This run uses the ASAP7 PDK with modified .lib files. The gates' delay, capacitance and power values were changed, so the results differ from those of the original ASAP7. The other PDK files (.lef, .gds, wire RC) are unchanged.

[config.mk]
export PLATFORM = asap7
export DESIGN_NAME = seq_shift_add_mult_flat
export DESIGN_NICKNAME = d
export VERILOG_FILES = /design/src/rtl/seq_shift_add_mult_if.sv /design/src/rtl/seq_shift_add_mult.sv /design/src/flat_wrapper.sv
export SDC_FILE = /design/constraint.sdc
export NUM_CORES = 1
export LEC_CHECK = 0
export BUFFER_PORTS_ARGS = -buffer_cell BUFx2_ASAP7_75t_R
export CAP_MARGIN = 20
export CORE_ASPECT_RATIO = 1.4
export CORE_UTILIZATION = 40
export CORNER = WC
export CTS_CLUSTER_DIAMETER = 5
export CTS_CLUSTER_SIZE = 10
export DETAILED_ROUTE_END_ITERATION = 8
export PLACE_DENSITY_LB_ADDON = 0.25
export SLEW_MARGIN = 20
export SYNTH_ARGS = -nofsm -noshare
export SYNTH_HDL_FRONTEND = slang
export SYNTH_SLANG_ARGS = --single-unit
export WC_NLDM_LIB_FILES = /design/modified/asap7sc7p5t_AO_RVT_SS_nldm_211120.lib /design/modified/asap7sc7p5t_INVBUF_RVT_SS_nldm_220122.lib /design/modified/asap7sc7p5t_OA_RVT_SS_nldm_211120.lib /design/modified/asap7sc7p5t_SIMPLE_RVT_SS_nldm_211120.lib /design/modified/asap7sc7p5t_SEQ_RVT_SS_nldm_220123.lib
[constraint.sdc]
# times in ps, capacitances in fF
create_clock -name clk -period 792 [get_ports clk]
set_input_delay 118.8 -clock clk [delete_from_list [all_inputs] [get_ports clk]]
set_output_delay 118.8 -clock clk [all_outputs]
set_load 5 [all_outputs]
[src/rtl/seq_shift_add_mult_if.sv]
// Purpose: bundles the start/operand/result signals of the shift-and-add multiplier.
// Ports: start, a, b (requester to multiplier); busy, done, product (multiplier to requester).
// master = ALU control side that issues requests, slave = the multiplier itself.
interface seq_shift_add_mult_if #(
  parameter int WIDTH = 8
);
  logic               start;
  logic [WIDTH-1:0]   a;
  logic [WIDTH-1:0]   b;
  logic               busy;
  logic               done;
  logic [2*WIDTH-1:0] product;

  modport master (
    output start, a, b,
    input  busy, done, product
  );

  modport slave (
    input  start, a, b,
    output busy, done, product
  );
endinterface

[src/rtl/seq_shift_add_mult.sv]
// Purpose: unsigned multi-cycle shift-and-add multiplier, one partial product per clock.
// Latency: start sampled at E0, product/done update at E(WIDTH), done clears at E(WIDTH+1).
// Backpressure: start is only sampled in IDLE; requests while busy are dropped, not queued.
// Ports: clk, rst_n (async active-low); bus (slave): start, a, b in; busy, done, product out.
module seq_shift_add_mult #(
  parameter int WIDTH = 8
) (
  input  logic                 clk,
  input  logic                 rst_n,
  seq_shift_add_mult_if.slave  bus
);

  localparam int CNT_W = (WIDTH > 1) ? $clog2(WIDTH) : 1;
  localparam logic [CNT_W-1:0] LAST = CNT_W'(WIDTH - 1);

  typedef enum logic [1:0] {
    IDLE = 2'd0,
    RUN  = 2'd1,
    DONE = 2'd2
  } state_t;

  state_t             state, state_nxt;
  logic [2*WIDTH-1:0] mcand, mcand_nxt;
  logic [WIDTH-1:0]   mplier, mplier_nxt;
  logic [2*WIDTH-1:0] acc, acc_nxt;
  logic [CNT_W-1:0]   cnt, cnt_nxt;
  logic [2*WIDTH-1:0] product, product_nxt;
  logic               done, done_nxt;
  logic [2*WIDTH-1:0] acc_sum;

  // State register
  always_ff @(posedge clk or negedge rst_n) begin
    if (!rst_n) begin
      state <= IDLE;
    end else begin
      state <= state_nxt;
    end
  end

  // Datapath registers
  always_ff @(posedge clk or negedge rst_n) begin
    if (!rst_n) begin
      mcand   <= '0;
      mplier  <= '0;
      acc     <= '0;
      cnt     <= '0;
      product <= '0;
      done    <= 1'b0;
    end else begin
      mcand   <= mcand_nxt;
      mplier  <= mplier_nxt;
      acc     <= acc_nxt;
      cnt     <= cnt_nxt;
      product <= product_nxt;
      done    <= done_nxt;
    end
  end

  // Accumulator including this cycle's partial product; also feeds product
  // on the last RUN cycle so the final add is not lost.
  assign acc_sum = acc + (mplier[0] ? mcand : '0);

  always_comb begin
    state_nxt   = state;
    mcand_nxt   = mcand;
    mplier_nxt  = mplier;
    acc_nxt     = acc;
    cnt_nxt     = cnt;
    product_nxt = product;
    done_nxt    = 1'b0;

    case (state)
      IDLE: begin
        if (bus.start) begin
          mcand_nxt  = {{WIDTH{1'b0}}, bus.a};
          mplier_nxt = bus.b;
          acc_nxt    = '0;
          cnt_nxt    = '0;
          state_nxt  = RUN;
        end
      end
      RUN: begin
        acc_nxt    = acc_sum;
        mcand_nxt  = mcand << 1;
        mplier_nxt = mplier >> 1;
        cnt_nxt    = cnt + 1'b1;
        if (cnt == LAST) begin
          product_nxt = acc_sum;
          done_nxt    = 1'b1;
          state_nxt   = DONE;
        end
      end
      DONE: begin
        state_nxt = IDLE;
      end
      default: begin
        state_nxt = IDLE;
      end
    endcase
  end

  assign bus.busy    = (state != IDLE);
  assign bus.done    = done;
  assign bus.product = product;

endmodule
[src/flat_wrapper.sv]
// flat-port wrapper written by rule: the top's interface ports become plain ports
module seq_shift_add_mult_flat 
#(
  parameter int WIDTH = 8
)
  (clk, rst_n, bus_start, bus_a, bus_b, bus_busy, bus_done, bus_product);
  seq_shift_add_mult_if #(.WIDTH(WIDTH)) bus_i ();
  input  logic clk;
  input  logic rst_n;
  input wire logic [$bits(bus_i.start)-1:0] bus_start;
  input wire logic [$bits(bus_i.a)-1:0] bus_a;
  input wire logic [$bits(bus_i.b)-1:0] bus_b;
  output wire logic [$bits(bus_i.busy)-1:0] bus_busy;
  output wire logic [$bits(bus_i.done)-1:0] bus_done;
  output wire logic [$bits(bus_i.product)-1:0] bus_product;
  assign bus_i.start = bus_start;
  assign bus_i.a = bus_a;
  assign bus_i.b = bus_b;
  assign bus_busy = bus_i.busy;
  assign bus_done = bus_i.done;
  assign bus_product = bus_i.product;
  seq_shift_add_mult #(.WIDTH(WIDTH)) u_core (.clk(clk), .rst_n(rst_n), .bus(bus_i));
endmodule
[asap7_excerpts/config.mk]
# Excerpt of asap7/config.mk
# The design's config.mk overrides what is set with ?=.
export DONT_USE_CELLS          = *x1p*_ASAP7* *xp*_ASAP7*
export DONT_USE_CELLS          += SDF* ICG*
export IO_PLACER_H             ?= M4
export IO_PLACER_V             ?= M5
export PLACE_DENSITY ?= 0.60
export MIN_ROUTING_LAYER       ?= M2
export MIN_CLK_ROUTING_LAYER   ?= M4
export MAX_ROUTING_LAYER       ?= M7
[asap7_excerpts/tech.lef]
# Excerpt of asap7/lef/asap7_tech_1x_201209.lef
LAYER M1
  TYPE ROUTING ;
  DIRECTION VERTICAL ;
  PITCH 0.036 ;
  WIDTH 0.018 ;
END M1
LAYER M2
  TYPE ROUTING ;
  DIRECTION HORIZONTAL ;
  WIDTH 0.018 ;
  PITCH 0.045 0.036 ;
END M2
LAYER M3
  TYPE ROUTING ;
  DIRECTION VERTICAL ;
  PITCH 0.036 ;
  WIDTH 0.018 ;
END M3
LAYER M4
  TYPE ROUTING ;
  DIRECTION HORIZONTAL ;
  PITCH 0.048 ;
  WIDTH 0.024 ;
END M4
LAYER M5
  TYPE ROUTING ;
  DIRECTION VERTICAL ;
  PITCH 0.048 ;
  WIDTH 0.024 ;
END M5
LAYER M6
  TYPE ROUTING ;
  DIRECTION HORIZONTAL ;
  PITCH 0.064 ;
  WIDTH 0.032 ;
END M6
LAYER M7
  TYPE ROUTING ;
  DIRECTION VERTICAL ;
  PITCH 0.064 ;
  WIDTH 0.032 ;
  TYPE ROUTING ;
  DIRECTION VERTICAL ;
END M7
# Excerpt of asap7/lef/asap7sc7p5t_28_R_1x_220121a.lef
SITE asap7sc7p5t
  CLASS CORE ;
  SIZE 0.054 BY 0.270 ;
END asap7sc7p5t
[asap7_excerpts/setRC.tcl]
# Excerpt of asap7/setRC.tcl
# kohm/um and fF/um, for estimates until the routed wires are extracted.
set_layer_rc -layer M2 -resistance 4.62311E-02 -capacitance 1.84542E-01
set_layer_rc -layer M3 -resistance 3.63251E-02 -capacitance 1.53955E-01
set_layer_rc -layer M4 -resistance 2.03083E-02 -capacitance 1.89434E-01
set_layer_rc -layer M5 -resistance 1.93005E-02 -capacitance 1.71593E-01
set_layer_rc -layer M6 -resistance 1.18619E-02 -capacitance 1.76146E-01
set_layer_rc -layer M7 -resistance 1.25311E-02 -capacitance 1.47030E-01
set_wire_rc -signal -resistance 3.23151E-02 -capacitance 1.73323E-01
set_wire_rc -clock -resistance 5.13971E-02 -capacitance 1.44549E-01
[asap7_excerpts/modified/cells.lib]
/* modified .lib: these are not the original PDK's values */
/* An excerpt, not the whole library; the values are the modified ones that the flow read. It holds,
   for a selection of cell families, the type with the most instances after synthesis of run 1. Some
   cells of the worst setup path after synthesis of run 1 are included. Delay tables are given for
   some arcs of that path, cut to the rows and columns near its slews and loads. Of an arc's
   conditions, only those that set its delay on the path are kept. Further tables are examples, with
   their first few index points only. Units and nominal conditions, the same in each file, are given
   once. Other cells, attributes and tables are omitted. */
/* /design/modified/asap7sc7p5t_AO_RVT_SS_nldm_211120.lib (modified) */
library (asap7sc7p5t_AO_RVT_SS_nldm_211120) {
  delay_model : table_lookup;
  capacitive_load_unit (1,ff);
  leakage_power_unit : "1pW";
  time_unit : "1ps";
  voltage_unit : "1V";
  input_threshold_pct_fall : 50;
  input_threshold_pct_rise : 50;
  nom_voltage : 0.63;
  output_threshold_pct_fall : 50;
  output_threshold_pct_rise : 50;
  slew_lower_threshold_pct_fall : 10;
  slew_lower_threshold_pct_rise : 10;
  slew_upper_threshold_pct_fall : 90;
  slew_upper_threshold_pct_rise : 90;
  lu_table_template (delay_template_7x7_x1) {
    variable_1 : input_net_transition;
    variable_2 : total_output_net_capacitance;
  }
  cell (AO22x1_ASAP7_75t_R) {
    area : 0.13122;
    pin (Y) {
      direction : output;
      function : "(A1 * A2) + (B1 * B2)";
      timing () {
        related_pin : "A1";
        timing_sense : positive_unate;
        timing_type : combinational;
        when : "(A2 * !B1 * B2)";
        cell_fall (delay_template_7x7_x1) {
          index_1 ("10, 20, 40");
          index_2 ("0.72, 1.44");
          values ( \
            "33.3257, 37.6337", \
            "35.5462, 39.8551", \
            "39.7945, 44.0963" \
          );
        }
      }
    }
    pin (A1) {
      direction : input;
      capacitance : 0.26751;
    }
    pin (A2) {
      direction : input;
      capacitance : 0.293123;
    }
    pin (B1) {
      direction : input;
      capacitance : 0.284754;
    }
    pin (B2) {
      direction : input;
      capacitance : 0.304443;
    }
  }
  cell (AOI21x1_ASAP7_75t_R) {
    area : 0.11664;
    leakage_power () {
      value : 922.473;
    }
    pin (Y) {
      direction : output;
      function : "(!A1 * !B) + (!A2 * !B)";
    }
    pin (A1) {
      direction : input;
      capacitance : 0.792677;
    }
    pin (A2) {
      direction : input;
      capacitance : 0.681721;
    }
    pin (B) {
      direction : input;
      capacitance : 0.821089;
    }
  }
}
/* /design/modified/asap7sc7p5t_INVBUF_RVT_SS_nldm_220122.lib (modified) */
library (asap7sc7p5t_INVBUF_RVT_SS_nldm_211120) {
  lu_table_template (delay_template_7x7_x1) {
    variable_1 : input_net_transition;
    variable_2 : total_output_net_capacitance;
  }
  power_lut_template (power_template_7x7_x1) {
    variable_1 : input_transition_time;
    variable_2 : total_output_net_capacitance;
  }
  cell (BUFx2_ASAP7_75t_R) {
    area : 0.0729;
    leakage_power () {
      value : 1640.73;
    }
    pin (Y) {
      direction : output;
      function : "A";
      timing () {
        related_pin : "A";
        timing_sense : positive_unate;
        timing_type : combinational;
        cell_fall (delay_template_7x7_x1) {
          index_1 ("5, 10, 20, 40");
          index_2 ("1.44, 2.88, 5.76");
          values ( \
            "31.2899, 36.5411, 45.4677", \
            "33.1567, 38.3911, 47.3303", \
            "37.243, 42.4959, 51.4231", \
            "45.1878, 50.4494, 59.3412" \
          );
        }
      }
      internal_power () {
        related_pin : "A";
        rise_power (power_template_7x7_x1) {
          index_1 ("5, 10");
          index_2 ("1.44, 2.88");
          values ( \
            "0.151997, 0.15892", \
            "0.149896, 0.156587" \
          );
        }
      }
    }
    pin (A) {
      direction : input;
      capacitance : 0.339355;
    }
  }
  cell (INVx1_ASAP7_75t_R) {
    area : 0.04374;
    leakage_power () {
      value : 572.798;
    }
    pin (Y) {
      direction : output;
      function : "!A";
      timing () {
        related_pin : "A";
        timing_sense : negative_unate;
        timing_type : combinational;
        cell_fall (delay_template_7x7_x1) {
          index_1 ("40, 80");
          index_2 ("1.44, 2.88, 5.76");
          values ( \
            "16.0028, 21.7085, 31.1933", \
            "21.9333, 29.9389, 41.7139" \
          );
        }
      }
    }
    pin (A) {
      direction : input;
      capacitance : 0.387773;
    }
  }
}
/* /design/modified/asap7sc7p5t_OA_RVT_SS_nldm_211120.lib (modified) */
library (asap7sc7p5t_OA_RVT_SS_nldm_211120) {
  lu_table_template (delay_template_7x7_x1) {
    variable_1 : input_net_transition;
    variable_2 : total_output_net_capacitance;
  }
  cell (OA211x2_ASAP7_75t_R) {
    area : 0.11664;
    leakage_power () {
      value : 2154.93;
    }
    pin (Y) {
      direction : output;
      function : "(A1 * B * C) + (A2 * B * C)";
      timing () {
        related_pin : "A1";
        timing_sense : positive_unate;
        timing_type : combinational;
        cell_rise (delay_template_7x7_x1) {
          index_1 ("5, 10, 20");
          index_2 ("1.44, 2.88, 5.76");
          values ( \
            "39.7256, 46.5763, 58.0439", \
            "41.1825, 48.0164, 59.4978", \
            "44.2918, 51.1457, 62.6071" \
          );
        }
      }
    }
    pin (A1) {
      direction : input;
      capacitance : 0.307712;
    }
    pin (A2) {
      direction : input;
      capacitance : 0.327354;
    }
    pin (B) {
      direction : input;
      capacitance : 0.248161;
    }
    pin (C) {
      direction : input;
      capacitance : 0.255106;
    }
  }
}
/* /design/modified/asap7sc7p5t_SIMPLE_RVT_SS_nldm_211120.lib (modified) */
library (asap7sc7p5t_SIMPLE_RVT_SS_nldm_211120) {
  lu_table_template (delay_template_7x7_x1) {
    variable_1 : input_net_transition;
    variable_2 : total_output_net_capacitance;
  }
  power_lut_template (power_template_7x7_x1) {
    variable_1 : input_transition_time;
    variable_2 : total_output_net_capacitance;
  }
  cell (AND2x2_ASAP7_75t_R) {
    area : 0.08748;
    leakage_power () {
      value : 2393.97;
    }
    pin (Y) {
      direction : output;
      function : "(A * B)";
    }
    pin (A) {
      direction : input;
      capacitance : 0.380372;
    }
    pin (B) {
      direction : input;
      capacitance : 0.41683;
    }
  }
  cell (AND5x1_ASAP7_75t_R) {
    area : 0.11664;
    pin (Y) {
      direction : output;
      function : "(A * B * C * D * E)";
      timing () {
        related_pin : "C";
        timing_sense : positive_unate;
        timing_type : combinational;
        cell_fall (delay_template_7x7_x1) {
          index_1 ("10, 20, 40");
          index_2 ("5.76, 11.52, 23.04");
          values ( \
            "55.9864, 83.2154, 137.383", \
            "59.4383, 86.685, 140.846", \
            "66.4998, 93.7505, 147.998" \
          );
        }
      }
    }
    pin (A) {
      direction : input;
      capacitance : 0.40887;
    }
    pin (B) {
      direction : input;
      capacitance : 0.368123;
    }
    pin (C) {
      direction : input;
      capacitance : 0.366998;
    }
    pin (D) {
      direction : input;
      capacitance : 0.366753;
    }
    pin (E) {
      direction : input;
      capacitance : 0.39907;
    }
  }
  cell (FAx1_ASAP7_75t_R) {
    area : 0.20412;
    pin (CON) {
      direction : output;
      function : "(!A * !B) + (!A * !CI) + (!B * !CI)";
      timing () {
        related_pin : "CI";
        timing_sense : negative_unate;
        timing_type : combinational;
        when : "(!A * B)";
        cell_rise (delay_template_7x7_x1) {
          index_1 ("10, 20, 40");
          index_2 ("0.72, 1.44");
          values ( \
            "31.6548, 41.9328", \
            "34.5739, 44.8595", \
            "41.2117, 51.3437" \
          );
        }
      }
    }
    pin (SN) {
      direction : output;
      function : "(A * B * !CI) + (A * !B * CI) + (!A * B * CI) + (!A * !B * !CI)";
    }
    pin (A) {
      direction : input;
      capacitance : 1.24425;
    }
    pin (B) {
      direction : input;
      capacitance : 1.36143;
    }
    pin (CI) {
      direction : input;
      capacitance : 1.03311;
    }
  }
  cell (MAJx2_ASAP7_75t_R) {
    area : 0.13122;
    leakage_power () {
      value : 1856.55;
    }
    pin (Y) {
      direction : output;
      function : "(A * B) + (A * C) + (B * C)";
    }
    pin (A) {
      direction : input;
      capacitance : 0.411351;
    }
    pin (B) {
      direction : input;
      capacitance : 0.77421;
    }
    pin (C) {
      direction : input;
      capacitance : 0.65314;
    }
  }
  cell (NAND2x1_ASAP7_75t_R) {
    area : 0.08748;
    leakage_power () {
      value : 611.94;
    }
    pin (Y) {
      direction : output;
      function : "(!A) + (!B)";
    }
    pin (A) {
      direction : input;
      capacitance : 0.850907;
    }
    pin (B) {
      direction : input;
      capacitance : 0.850488;
    }
  }
  cell (NAND3x1_ASAP7_75t_R) {
    area : 0.16038;
    pin (Y) {
      direction : output;
      function : "(!A) + (!B) + (!C)";
      timing () {
        related_pin : "C";
        timing_sense : negative_unate;
        timing_type : combinational;
        cell_rise (delay_template_7x7_x1) {
          index_1 ("20, 40");
          index_2 ("0.72, 1.44");
          values ( \
            "34.1966, 40.8334", \
            "44.03, 50.6656" \
          );
        }
      }
    }
    pin (A) {
      direction : input;
      capacitance : 1.10888;
    }
    pin (B) {
      direction : input;
      capacitance : 1.07742;
    }
    pin (C) {
      direction : input;
      capacitance : 1.02974;
    }
  }
  cell (NOR2x1_ASAP7_75t_R) {
    area : 0.08748;
    leakage_power () {
      value : 1379.58;
    }
    pin (Y) {
      direction : output;
      function : "(!A * !B)";
      timing () {
        related_pin : "A";
        timing_sense : negative_unate;
        timing_type : combinational;
        cell_rise (delay_template_7x7_x1) {
          index_1 ("5, 10, 20");
          index_2 ("0.72, 1.44");
          values ( \
            "14.2236, 18.9667", \
            "15.8883, 20.6666", \
            "18.7702, 23.5842" \
          );
        }
      }
    }
    pin (A) {
      direction : input;
      capacitance : 0.893195;
    }
    pin (B) {
      direction : input;
      capacitance : 0.907871;
    }
  }
  cell (OR2x2_ASAP7_75t_R) {
    area : 0.08748;
    leakage_power () {
      value : 1143.66;
    }
    pin (Y) {
      direction : output;
      function : "(A) + (B)";
      timing () {
        related_pin : "B";
        timing_sense : positive_unate;
        timing_type : combinational;
        cell_fall (delay_template_7x7_x1) {
          index_1 ("10, 20, 40");
          index_2 ("1.44, 2.88, 5.76");
          values ( \
            "38.13, 43.6653, 52.7916", \
            "41.1226, 46.671, 55.799", \
            "47.7384, 53.2428, 62.3226" \
          );
        }
      }
    }
    pin (A) {
      direction : input;
      capacitance : 0.454113;
    }
    pin (B) {
      direction : input;
      capacitance : 0.467348;
    }
  }
  cell (TIEHIx1_ASAP7_75t_R) {
    area : 0.04374;
    leakage_power () {
      value : 0.82382;
    }
    pin (H) {
      direction : output;
      function : "1";
    }
  }
  cell (XNOR2x2_ASAP7_75t_R) {
    area : 0.16038;
    leakage_power () {
      value : 2459.97;
    }
    pin (Y) {
      direction : output;
      function : "(A * B) + (!A * !B)";
      timing () {
        related_pin : "A";
        timing_sense : positive_unate;
        timing_type : combinational;
        when : "B";
        cell_rise (delay_template_7x7_x1) {
          index_1 ("5, 10");
          index_2 ("1.44, 2.88");
          values ( \
            "23.5249, 27.8664", \
            "24.5012, 28.8443" \
          );
        }
      }
      internal_power () {
        related_pin : "B";
        when : "!A";
        rise_power (power_template_7x7_x1) {
          index_1 ("5, 10");
          index_2 ("1.44, 2.88, 5.76");
          values ( \
            "0.523768, 0.531241, 0.538475", \
            "0.518975, 0.526291, 0.533552" \
          );
        }
      }
    }
    pin (A) {
      direction : input;
      capacitance : 0.703709;
    }
    pin (B) {
      direction : input;
      capacitance : 0.669857;
    }
  }
}
/* /design/modified/asap7sc7p5t_SEQ_RVT_SS_nldm_220123.lib (modified) */
library (asap7sc7p5t_SEQ_RVT_SS_nldm_220123) {
  lu_table_template (delay_template_7x7) {
    variable_1 : input_net_transition;
    variable_2 : total_output_net_capacitance;
  }
  power_lut_template (passive_power_template_7x1) {
    variable_1 : input_transition_time;
  }
  cell (DFFASRHQNx1_ASAP7_75t_R) {
    area : 0.37908;
    leakage_power () {
      value : 3643.99;
    }
    pin (QN) {
      direction : output;
      function : "IQN";
      timing () {
        related_pin : "CLK";
        timing_sense : non_unate;
        timing_type : rising_edge;
        cell_fall (delay_template_7x7) {
          index_1 ("5, 10");
          index_2 ("0.72, 1.44, 2.88");
          values ( \
            "75.5246, 84.3165, 97.6604", \
            "77.2468, 86.0585, 99.405" \
          );
        }
      }
    }
    pin (CLK) {
      direction : input;
      capacitance : 0.338506;
      internal_power () {
        when : "(!D * !RESETN * !SETN * !QN)";
        rise_power (passive_power_template_7x1) {
          index_1 ("5, 10");
          values ( \
            "0.220759, 0.219124" \
          );
        }
      }
    }
    pin (D) {
      direction : input;
      capacitance : 0.411693;
    }
    pin (RESETN) {
      direction : input;
      capacitance : 0.54914;
    }
    pin (SETN) {
      direction : input;
      capacitance : 0.8006;
    }
    ff (IQN,IQNN) {
      clear : "!SETN";
      clocked_on : "CLK";
      next_state : "!D";
      preset : "!RESETN";
    }
  }
}
The following results are with the modified .lib, not the original.
; The excerpt's cells in the synthesized netlist of run 1
[synth_cells_by_type]
columns = cell, count, total_area_um2
row1 = BUFx2, 74, 5.395
row2 = DFFASRHQNx1, 62, 23.503
row3 = INVx1, 47, 2.056
row4 = XNOR2x2, 34, 5.453
row5 = AOI21x1, 28, 3.266
row6 = NAND2x1, 23, 2.012
row7 = OR2x2, 23, 2.012
row8 = OA211x2, 18, 2.100
row9 = NOR2x1, 17, 1.487
row10 = AND2x2, 15, 1.312
row11 = MAJx2, 9, 1.181
row12 = NAND3x1, 3, 0.481
row13 = AO22x1, 3, 0.394
row14 = FAx1, 1, 0.204
row15 = AND5x1, 1, 0.117
row16 = TIEHIx1, 1, 0.044
row17 = types not in the excerpt (22), 145, 16.125
row18 = all cells, 504, 67.141

; Slew, load and delay along the worst setup path after synthesis of run 1
; No wires, ideal clock.
[synth_path_start]
path_kind = register -> register
launch_clock_arrival_ps = 0.0
[synth_path_arcs]
columns = cell, pins, edge_in_out, input_slew_ps, fanout, load_fF, cell_delay_ps
row1 = DFFASRHQNx1, CLK to QN, rise to fall, 0.0, 1, 0.75, 74.2
row2 = BUFx6f, A to Y, fall to fall, 33.3, 10, 5.22, 40.8
row3 = BUFx2, A to Y, fall to fall, 18.7, 10, 5.01, 48.6
row4 = BUFx2, A to Y, fall to fall, 36.1, 10, 5.49, 57.0
row5 = BUFx3, A to Y, fall to fall, 38.9, 10, 5.60, 51.3
row6 = BUFx2, A to Y, fall to fall, 29.7, 10, 5.06, 53.1
row7 = BUFx3, A to Y, fall to fall, 36.5, 10, 7.68, 54.5
row8 = BUFx3, A to Y, fall to fall, 37.0, 10, 7.22, 53.8
row9 = OR2x2, B to Y, fall to fall, 35.4, 1, 1.03, 44.7
row10 = FAx1, CI to CON, fall to rise, 17.3, 2, 1.09, 39.1
row11 = INVx1, A to Y, rise to fall, 73.1, 4, 2.22, 25.0
row12 = OR4x1, D to Y, fall to fall, 26.7, 1, 0.36, 61.1
row13 = AND5x1, C to Y, fall to fall, 19.7, 2, 1.11, 37.3
row14 = AO21x1, B to Y, fall to fall, 17.6, 3, 1.55, 33.6
row15 = AO21x1, A2 to Y, fall to fall, 19.7, 3, 1.45, 31.6
row16 = AO22x1, A1 to Y, fall to fall, 18.9, 2, 1.39, 39.3
row17 = NAND3x1, C to Y, fall to rise, 20.5, 2, 1.06, 37.6
row18 = AO32x1, A3 to Y, rise to rise, 46.2, 1, 0.34, 32.6
row19 = BUFx2, A to Y, rise to rise, 14.3, 1, 0.41, 27.2
[synth_path_end]
arrival_time_ps = 842.2
t_required_ps = 760.6
slack_ps = -81.6

The following results are with the modified .lib, not the original.
==> flow_summary_export.csv, run 1 <==
group,metric,value,unit
synth,syn_inst,504,
detailed_routing,vias,4450,
synth,synth_most_common_cell,"BUFx2",
timing,finalHoldViolCount,0,
synth,synth_top_area_cell,"DFFASRHQNx1",
synth,ys_warn_count,1,
setup_path,r2r_slack,130,ps
synth,synth_area_leaders,"DFFASRHQNx1, XNOR2x2, BUFx2",
setup_path,r2r_cells,8,
job,drv_cap,0,
synth,synth.avg_cell_area,0.1332,um2
clock_tree,clk_latency,97,ps
setup_path,endpoint_kind,"flop",
die,chipHeight,17.33,um
detailed_routing,wl_m4,59,um
setup_path,crit_path_max_fanout,19,
detailed_routing,top_layer_used,"M5",
timing,worstMarginPinSlew,174.1,ps
timing,finalSetupViolCount,0,
die,io_pins,37,
clock_tree,cts_tree,"done",
place,io_buffers,36,
detailed_routing,route.m3.wl,740,um
clock_tree,cts_hold_buf,0,
synth,yosys-top-cells-count,"BUFx2, DFFASRHQNx1, INVx1, XNOR2x2, AOI21x1",
clock_tree,cts_made_buffers,9,
timing,final_max_slew_viol_count,0,
power_and_ir_drop,irDropWorstVdd,0.002863,V
timing,min_period,662.0,ps
synth,syn-cell-area,67.14,um2
setup_path,r2r-end,"u_core.acc[15]",
synth,synthFlopType,"DFFASRHQNx1",
grt,overflow,0,
clock_tree,postCtsSetupRepairBufs,0,
place,gp_congestion,0.5435,
clock_tree,clock_sinks,62,
setup_path,worstPathRequired,884,ps
finish,syn_to_final_growth,6.927,%
grt,grt_max_degree,63,
min_path,hp-class,"in -> async",
timing,timing.slew.headroom,0.4558,
synth,ys_seq_area_frac,0.3501,
die,die-area,224.4,um2
detailed_routing,drcViolationCount,0,
finish,nNetsFinal,556,
setup_path,crit_type,"reg -> reg",
grt,grt_first_pass_wirelength,2.025,mm
timing,setup_tns,0,ps
clock_tree,ctsRootBufferMaster,"BUFx4",
synth,yosys.area.top_type_share,0.3501,
synth,postSynth.asyncResetShare,1.000,
detailed_routing,wl_m2,440,um
detailed_routing,wl_per_cell,1.945,um
timing,rsz0062_at_grt,"false",
die,start_util,0.4071,
finish,diodes,0,
clock_tree,htree_num_levels,3,
detailed_routing,first_iter_violations,112,
clock_tree,cts_buffer_depth,2,
power_and_ir_drop,p_leak,520.3,nW
setup_path,cp_common_cell,"OA211x2",
clock_tree,cts.clk_slew.worst_paths,33,ps
timing,fin_skew,6.146,ps
detailed_routing,first_pass_iters,4,
synth,ys_ff_latch,62,
setup_path,startpoint_type,"flop",
setup_path,arrival,754,ps
setup_path,r2r_start,"u_core.mplier[0]",
timing,max_freq,1511,MHz
die,core,164.9,um2
setup_path,cp_cell_sequence,"BUFx6f -> OR5x1 -> AO33x2 -> OA211x2 -> OA222x2 -> OA211x2 -> OA211x2 -> AO221x1",
finish,fin_util,0.4353,
setup_path,cp_slowest_cell,"DFFASRHQNx1",
detailed_routing,via_per_inst,6.815,
status,outcome,"completed",
timing,period_share,0.8358,
die,rows,56,
synth,synth.distinct_cells,38,
die,dieWidth,12.95,um
clock_tree,cts-resized-gates,0,
detailed_routing,totalWireLength,1.270,mm
place,dp_slack,134.9,ps
setup_path,cpPeakStageDelay,156,ps
power_and_ir_drop,pwr_density_cell,8840,nW/um2
grt,grt_pass1_vias,4210,
timing,worst_slack,130.0,ps
place,dp_hpwl,918.2,um
finish,layout-drive-gt1-share,0.3401,
detailed_routing,ant_nets,0,
grt,grt_use_total,0.07029,
-- worst max-delay path, delay by kind of cell (launching register included) --
kind            cells  cell delay (ps)
simple gates        1               92
compound gates      6              331
buf+inv             1               76
flops               1              156
-- where the power goes --
part / switching (mW) / total, mW / internal, mW
Combinational: 0.136 / 0.408 / 0.272
Clock: 0.0238 / 0.0494 / 0.0255
Sequential: 0.0505 / 0.177 / 0.126
Total: 0.210 / 0.635 / 0.424
-- kinds of logic (layout without fill, tap and decap cells) --
group | Yosys count | in the layout | share of synthesized area
xor gates and xnor gates | 34 | 34 | 0.08122
DFF | 62 | 62 | 0.3501
adders and majority gates | 10 | 10 | 0.02063
other | 1 | 62 | 0.0006515
and+or+nand+nor | 131 | 131 | 0.1805
AOI/OAI and AO/OA | 137 | 137 | 0.2417
buffers and inverters | 129 | 105 | 0.1253
-- per-stage QoR --
| stage | instances | hold WS, ps | power, mW | area [um2] |
|---|---|---|---|---|
| 2_1_floorplan | 565 | 67.68 | 0.5866 | 70.12 |
| 3_3_place_gp | 637 | 70.31 | 0.5842 | 70.23 |
| 3_5_place_dp | 637 | 71.89 | 0.5882 | 70.23 |
| 4_1_cts | 653 | 60.16 | 0.6371 | 71.79 |
| 5_1_grt | 653 | 58.71 | 0.6582 | 71.79 |
| 6_report | 653 | 61.04 | 0.6346 | 71.79 |
-- state kept, by name, summed over array words and instances, names as in the netlist --
signal,flops
u_core.bus.done,1
u_core.mcand,16
u_core.acc,16
u_core.mplier,8
u_core.state,2
u_core.bus.product,16
u_core.cnt,3
-- area by class of cell --
class / count / area (um2)
multi-input combinational: 312 / 35.18
inverter: 47 / 2.056
fill: 812 / 93.14
sequential: 62 / 23.50
tap: 112 / 3.266
clock inverter: 6 / 0.5249
tie: 62 / 2.712
clock buffer: 10 / 1.035
timing repair buffer: 42 / 3.514
-- routing by layer --
| metal | GRT usage | up-vias |
|---|---|---|
| M1 | - | 1690 |
| M2 | 0.1341 | 2571 |
| M3 | 0.1652 | 157 |
| M4 | 0.01863 | 32 |
| M5 | 0.01969 | 0 |
| M6 | 0 | 0 |
| M7 | 0 | - |
-- worst max-delay path by stage --
stage / startpoint / end / slack (ps)
3_5_place_dp: u_core.mplier[0] / u_core.acc[15] / 135
5_1_grt: u_core.mplier[0] / u_core.acc[15] / 116
2_1_floorplan: u_core.mplier[0] / u_core.acc[12] / 0.8
6_report: u_core.mplier[0] / u_core.acc[15] / 130
4_1_cts: u_core.mplier[0] / u_core.acc[15] / 132
3_3_place_gp: u_core.mplier[0] / u_core.acc[15] / 146
-- placed cells by master (no fill, tap or decap), types with 2 or more instances in the layout --
cell type and n:
AND2x2 15, AND3x1 8, AO211x2 3, AO21x1 27, AO22x1 3, AO31x2 2, AO32x1 15, AOI21x1 28
BUFx2 35, BUFx4 9, BUFx6f 6, DFFASRHQNx1 62, INVx1 47, INVx3 3, MAJx2 9, NAND2x1 23
NAND3x1 3, NOR2x1 17, OA211x2 18, OA21x2 17, OAI21x1 6, OAI22x1 11, OR2x2 23, OR3x1 22
OR4x1 13, OR5x1 5, TIEHIx1 62, XNOR2x2 34
Power figures use the tool's default switching activity.
==> inputs of run 2 (changes only) <==
- ABC_AREA: not set -> 1
- clock period: 792 -> 560 ps (I/O delays scaled with it)
The following results are with the modified .lib, not the original.
==> flow_summary_export.csv, run 2 <==
group,metric,value,unit
status,outcome,"completed",
finish,nFillCells,806,
clock_tree,clock_sinks,62,
grt,overflow,0,
place,dp_hpwl,802.6,um
setup_path,cp_slowest_cell,"DFFASRHQNx1",
finish,syn_to_final_growth,10.71,%
setup_path,r2r_cells,10,
timing,rsz0062_at_grt,"false",
detailed_routing,via_per_inst,5.742,
clock_tree,cts.clk_slew.worst_paths,31,ps
grt,grt_use_total,0.06383,
setup_path,endpoint_kind,"flop",
clock_tree,clk_latency,96,ps
setup_path,r2r-end,"u_core.bus.product[10]",
finish,fin_cells,656,
timing,timing.slew.headroom,0.3389,
power_and_ir_drop,p_leak,533.8,nW
setup_path,cpPeakStageDelay,108,ps
synth,yosys.area.top_type_share,0.3770,
die,core,152.7,um2
job,drv_cap,0,
clock_tree,cts_tree,"done",
timing,finalHoldViolCount,0,
detailed_routing,vias,3767,
die,chipHeight,16.77,um
die,start_util,0.4082,
setup_path,cp_common_cell,"AOI21x1",
finish,final_common_cell,"INVx1",
detailed_routing,first_pass_iters,4,
die,io_pins,37,
clock_tree,cts-resized-gates,0,
setup_path,path_buf_inv,3,
synth,synth_top_area_cell,"DFFASRHQNx1",
synth,syn_inst,474,
synth,ys_ff_latch,62,
timing,setup_tns,0,ps
detailed_routing,drcViolationCount,0,
finish,layout-drive-gt1-share,0.2609,
synth,ys_warn_count,1,
setup_path,path_delay_family,"compound AO/OA/AOI/OAI gates",
setup_path,crit_type,"reg -> reg",
power_and_ir_drop,irDropWorstVdd,0.003253,V
detailed_routing,first_iter_violations,57,
setup_path,r2r_start,"u_core.mplier[0]",
synth,synthFlopType,"DFFASRHQNx1",
min_path,hold_depth,3,
clock_tree,cts_buffer_depth,2,
setup_path,cp_cell_sequence,"BUFx6f -> NOR2x1 -> INVx1 -> FAx1 -> AOI21x1 -> OAI21x1 -> AOI21x1 -> XOR2x2 -> INVx1 -> AOI21x1",
detailed_routing,wl_per_cell,1.585,um
timing,max_freq,2289,MHz
synth,synth_most_common_cell,"INVx1",
setup_path,arrival,506,ps
synth,synth.distinct_cells,28,
grt,grt_pass1_vias,3791,
grt,grt_first_pass_wirelength,1.761,mm
detailed_routing,totalWireLength,1.040,mm
place,gp_congestion,0.5317,
finish,top_regs,"u_core.acc x16, u_core.bus.product x16, u_core.mcand x16",
timing,fin_skew,5.352,ps
die,die-area,210.5,um2
finish,diodes,0,
setup_path,crit_path_max_fanout,6,
setup_path,worstPathRequired,629,ps
synth,synth.avg_cell_area,0.1315,um2
synth,ys_seq_area_frac,0.3770,
place,io_buffers,36,
synth,synth_area_leaders,"DFFASRHQNx1, AOI21x1, INVx1",
synth,yosys-top-cells-count,"INVx1, DFFASRHQNx1, AOI21x1, NOR2x1, BUFx2",
detailed_routing,ant_nets,0,
timing,final_max_slew_viol_count,0,
clock_tree,ctsRootBufferMaster,"BUFx4",
min_path,hp-class,"in -> reg",
clock_tree,htree_num_levels,3,
timing,worstMarginPinSlew,211.5,ps
clock_tree,cts_made_buffers,9,
clock_tree,postCtsSetupRepairBufs,0,
grt,grt_max_degree,63,
synth,syn-cell-area,62.34,um2
synth,postSynth.asyncResetShare,1.000,
die,dieWidth,12.55,um
timing,finalSetupViolCount,0,
timing,period_share,0.7802,
place,dp_cells,641,
finish,layout_common_cells,"INVx1, DFFASRHQNx1, TIEHIx1",
min_path,min_from,"bus_a[0]",
clock_tree,cts_hold_buf,0,
finish,nNetsFinal,564,
timing,min_period,436.9,ps
setup_path,r2r_slack,123,ps
die,rows,54,
setup_path,startpoint_type,"flop",
min_path,holdPathEnd,"u_core.mcand[0]",
power_and_ir_drop,pwr_density_cell,11090,nW/um2
[run 2: cell types whose count changed after synthesis, moves of 22 or more]
cell and delta:
OR2x2 -23, XNOR2x2 -32, INVx1 +53, NOR2x1 +33, XOR2x2 +24, OR3x1 -22
BUFx2 -39, AOI21x1 +22
[run 2: metal layers]
metal	global-route usage	up-vias	wire length [um]
M7	0	-	0
M6	0	0	1
M5	0.01693	2	20
M4	0.01742	29	49
M3	0.1402	117	580
M2	0.1340	2106	388
M1	-	1513	-
[run 2: cells by family after synthesis]
logic type / share of synthesized area
AO/OA/AOI/OAI: 0.2313
XOR/XNOR: 0.07811
adder cells (fa/ha/maj): 0.003274
buffers and inverters: 0.1396
flip-flops: 0.3770
other: 0.0007016
AND/OR/NAND/NOR: 0.1700
[run 2: area by class of cell]
class                      instances  area [um2]  share of cell area
clock buffer                      13       1.210             0.01753
clock inverter                     2      0.1458            0.002112
inverter                         103       4.549             0.06591
multi-input combinational        263       30.09              0.4360
sequential                        62       23.50              0.3405
tap                              108       3.149             0.04563
tie                               62       2.712             0.03929
timing repair buffer              43       3.660             0.05302
[run 2: how the worst max path moves through the flow]
stage                                start                      to  slack, ps  depth (start not counted)
after global placement    u_core.mplier[0]  u_core.bus.product[10]        125                         10
final                     u_core.mplier[0]  u_core.bus.product[10]        123                         10
after global routing      u_core.mplier[0]  u_core.bus.product[10]        106                         10
after floorplan           u_core.mplier[0]  u_core.bus.product[10]        133                         12
after detailed placement  u_core.mplier[0]  u_core.bus.product[10]        123                         10
after CTS                 u_core.mplier[0]          u_core.acc[10]        122                         10
[run 2: worst min-delay path, stage by stage]
cell     delay (ps)
BUFx2            27
AOI22x1          12
INVx1             6
[run 2: metrics by stage]
stage	hold slack, ps	worst slack [ps]	instance area (um2)	total power, mW	utilization
finish	6.380	123.1	69.02	0.7653	0.4519
CTS	5.916	122.0	69.02	0.7715	0.4519
floorplan	57.45	132.6	65.01	0.6912	-
detailed placement	76.04	123.3	67.67	0.7095	0.4430
global placement	75.20	125.4	67.67	0.7052	0.4430
global route	1.737	106.2	69.02	0.7989	0.4519
[run 2: power breakdown]
| group | internal (mW) | leakage [nW] | switching (mW) |
|---|---|---|---|
| logic | 0.285 | 389 | 0.209 |
| clock network | 0.0330 | 17.9 | 0.0295 |
| registers | 0.174 | 127 | 0.0348 |
==> inputs of run 3 (changes only) <==
- ABC_AREA: 1 -> 0
- clock period: 560 -> 430 ps (I/O delays scaled with it)
The following results are with the modified .lib, not the original.
==> flow_summary_export.csv, run 3 (synthesis gave the netlist of run 1 again) <==
group,metric,value,unit
setup_path,cp_slowest_cell,"DFFASRHQNx1",
grt,grt_pass1_vias,4544,
place,dp_hpwl,1.049,mm
clock_tree,cts.clk_slew.worst_paths,34,ps
timing,finalHoldViolCount,0,
grt,grt_first_pass_wirelength,2.225,mm
power_and_ir_drop,irDropWorstVdd,0.005527,V
timing,hold_slack,4.755,ps
setup_path,path_delay_family,"compound AO/OA/AOI/OAI gates",
timing,finalSetupViolCount,24,
place,gp_congestion,0.5536,
clock_tree,htree_num_levels,3,
clock_tree,cts_made_buffers,9,
finish,fin_area,81.04,um2
min_path,hp-class,"in -> async",
detailed_routing,route.m3.wl,832,um
clock_tree,cts_tree,"done",
finish,layout_common_cells,"BUFx6f, DFFASRHQNx1, TIEHIx1",
finish,syn_to_final_growth,20.69,%
timing,max_freq,1697,MHz
finish,diodes,0,
power_and_ir_drop,seqPwrFrac,0.216,
setup_path,crit_path_max_fanout,6,
timing,final_max_slew_viol_count,0,
detailed_routing,wl_m2,466,um
finish,top_regs,"u_core.acc x16, u_core.bus.product x16, u_core.mcand x16",
place,place_area,78.99,um2
detailed_routing,via_per_inst,6.630,
die,io_pins,37,
power_and_ir_drop,sw_frac_of_total,0.3119,
die,dieWidth,12.95,um
detailed_routing,first_iter_violations,79,
setup_path,crit_type,"reg -> reg",
power_and_ir_drop,pwr_density_cell,16510,nW/um2
setup_path,r2r_start,"u_core.mplier[0]",
grt,grt_use_total,0.07772,
clock_tree,cts_hold_buf,0,
setup_path,r2r_cells,9,
clock_tree,cts_buffer_depth,2,
detailed_routing,first_pass_iters,4,
job,drv_cap,0,
timing,rsz0062_at_grt,"true",
timing,fin_skew,5.954,ps
clock_tree,clk_latency,98,ps
power_and_ir_drop,net-switching-power,0.4173,mW
place,io_buffers,36,
power_and_ir_drop,p_comb_frac,0.716,
setup_path,r2r-end,"u_core.acc[15]",
detailed_routing,drcViolationCount,0,
finish,layout-drive-gt1-share,0.4120,
timing,timing.slew.headroom,0.5132,
die,rows,56,
finish,nNetsFinal,617,
detailed_routing,totalWireLength,1.403,mm
power_and_ir_drop,power.internal,0.9200,mW
setup_path,cp_cell_sequence,"BUFx6f -> OR3x1 -> OA21x2 -> OA33x2 -> OA211x2 -> OA222x2 -> OA211x2 -> OA211x2 -> AO221x1",
setup_path,worstPathRequired,522,ps
grt,overflow,0,
grt,grt_max_degree,63,
setup_path,startpoint_type,"flop",
setup_path,endpoint_kind,"flop",
setup_path,path_buf_inv,1,
timing,worst_slack,-159.1,ps
die,start_util,0.4071,
status,violations,"negative setup slack",
setup_path,cp_common_cell,"OA211x2",
detailed_routing,ant_nets,0,
power_and_ir_drop,pwr-share-clk,0.068,
detailed_routing,top_layer_used,"M5",
finish,final_common_cell,"BUFx6f",
timing,period_share,1.370,
setup_path,cp_num_cells,9,
finish,nFillCells,860,
detailed_routing,wl_m4,74,um
die,chipHeight,17.33,um
die,core,164.9,um2
clock_tree,clock_sinks,62,
die,die-area,224.4,um2
clock_tree,ctsRootBufferMaster,"BUFx4",
power_and_ir_drop,p_leak,694.4,nW
timing,worstMarginPinSlew,155.8,ps
setup_path,arrival,681,ps
status,outcome,"finished, violations left",
setup_path,cpPeakStageDelay,97,ps
detailed_routing,wl_per_cell,1.965,um
detailed_routing,vias,4734,
setup_path,r2r_slack,-159,ps
timing,min_period,589.1,ps
[run 3: layout make-up]
type / instances / area (um2) / area share
flip-flops and latches: 62 / 23.50 / 0.2900
clock buffers: 11 / 1.064 / 0.01313
inverters: 47 / 2.056 / 0.02537
well taps: 112 / 3.266 / 0.04030
multi-input cells: 312 / 35.34 / 0.4361
clock inverters: 5 / 0.6853 / 0.008456
repair buffers: 103 / 12.41 / 0.1531
tie cells: 62 / 2.712 / 0.03347
[run 3: how the worst max path moves through the flow]
stage                     end  slack, ps              from
2_1_floorplan  u_core.acc[12]       -301  u_core.mplier[0]
4_1_cts        u_core.acc[15]       -154  u_core.mplier[0]
3_3_place_gp   u_core.acc[15]       -155  u_core.mplier[0]
6_report       u_core.acc[15]       -159  u_core.mplier[0]
3_5_place_dp   u_core.acc[15]       -162  u_core.mplier[0]
5_1_grt        u_core.acc[14]       -170  u_core.mplier[0]
[run 3: timing repair]
| action | in CTS | in global routing |
|---|---|---|
| pin swaps | 14 | 6 |
| setup endpoints to repair | 23 | 24 |
| resized for setup | 1 | 1 |
| endpoints found under the hold margin | 0 | 0 |
| setup buffers | 1 | 0 |
[run 3: per-stage QoR]
stage	utilization	std cells	setup WS [ps]	TNS (ps)	power, mW
after detailed placement	0.4790	697	-162.0	-2512	1.245
after global placement	0.4790	697	-155.4	-2364	1.238
after floorplan	-	565	-301.1	-4713	1.115
after CTS	0.4905	714	-154.0	-2482	1.341
final	0.4913	714	-159.1	-2557	1.338
after global routing	0.4913	714	-170.3	-2869	1.383
[run 3: per-layer routing]
| layer | global-route usage | vias up |
|---|---|---|
| M4 | 0.01684 | 30 |
| M3 | 0.1855 | 203 |
| M1 | - | 1811 |
| M6 | 0 | 0 |
| M2 | 0.1499 | 2690 |
| M5 | 0.02005 | 0 |
| M7 | 0 | - |
[run 3: power by group through the flow]
stage | clock, mW | combinational (mW) | sequential [mW]
2_1_floorplan | 0 | 0.858 | 0.256
3_3_place_gp | 0 | 0.945 | 0.293
3_5_place_dp | 0 | 0.951 | 0.294
4_1_cts | 0.0927 | 0.959 | 0.289
5_1_grt | 0.0963 | 0.992 | 0.294
6_report | 0.0907 | 0.958 | 0.289
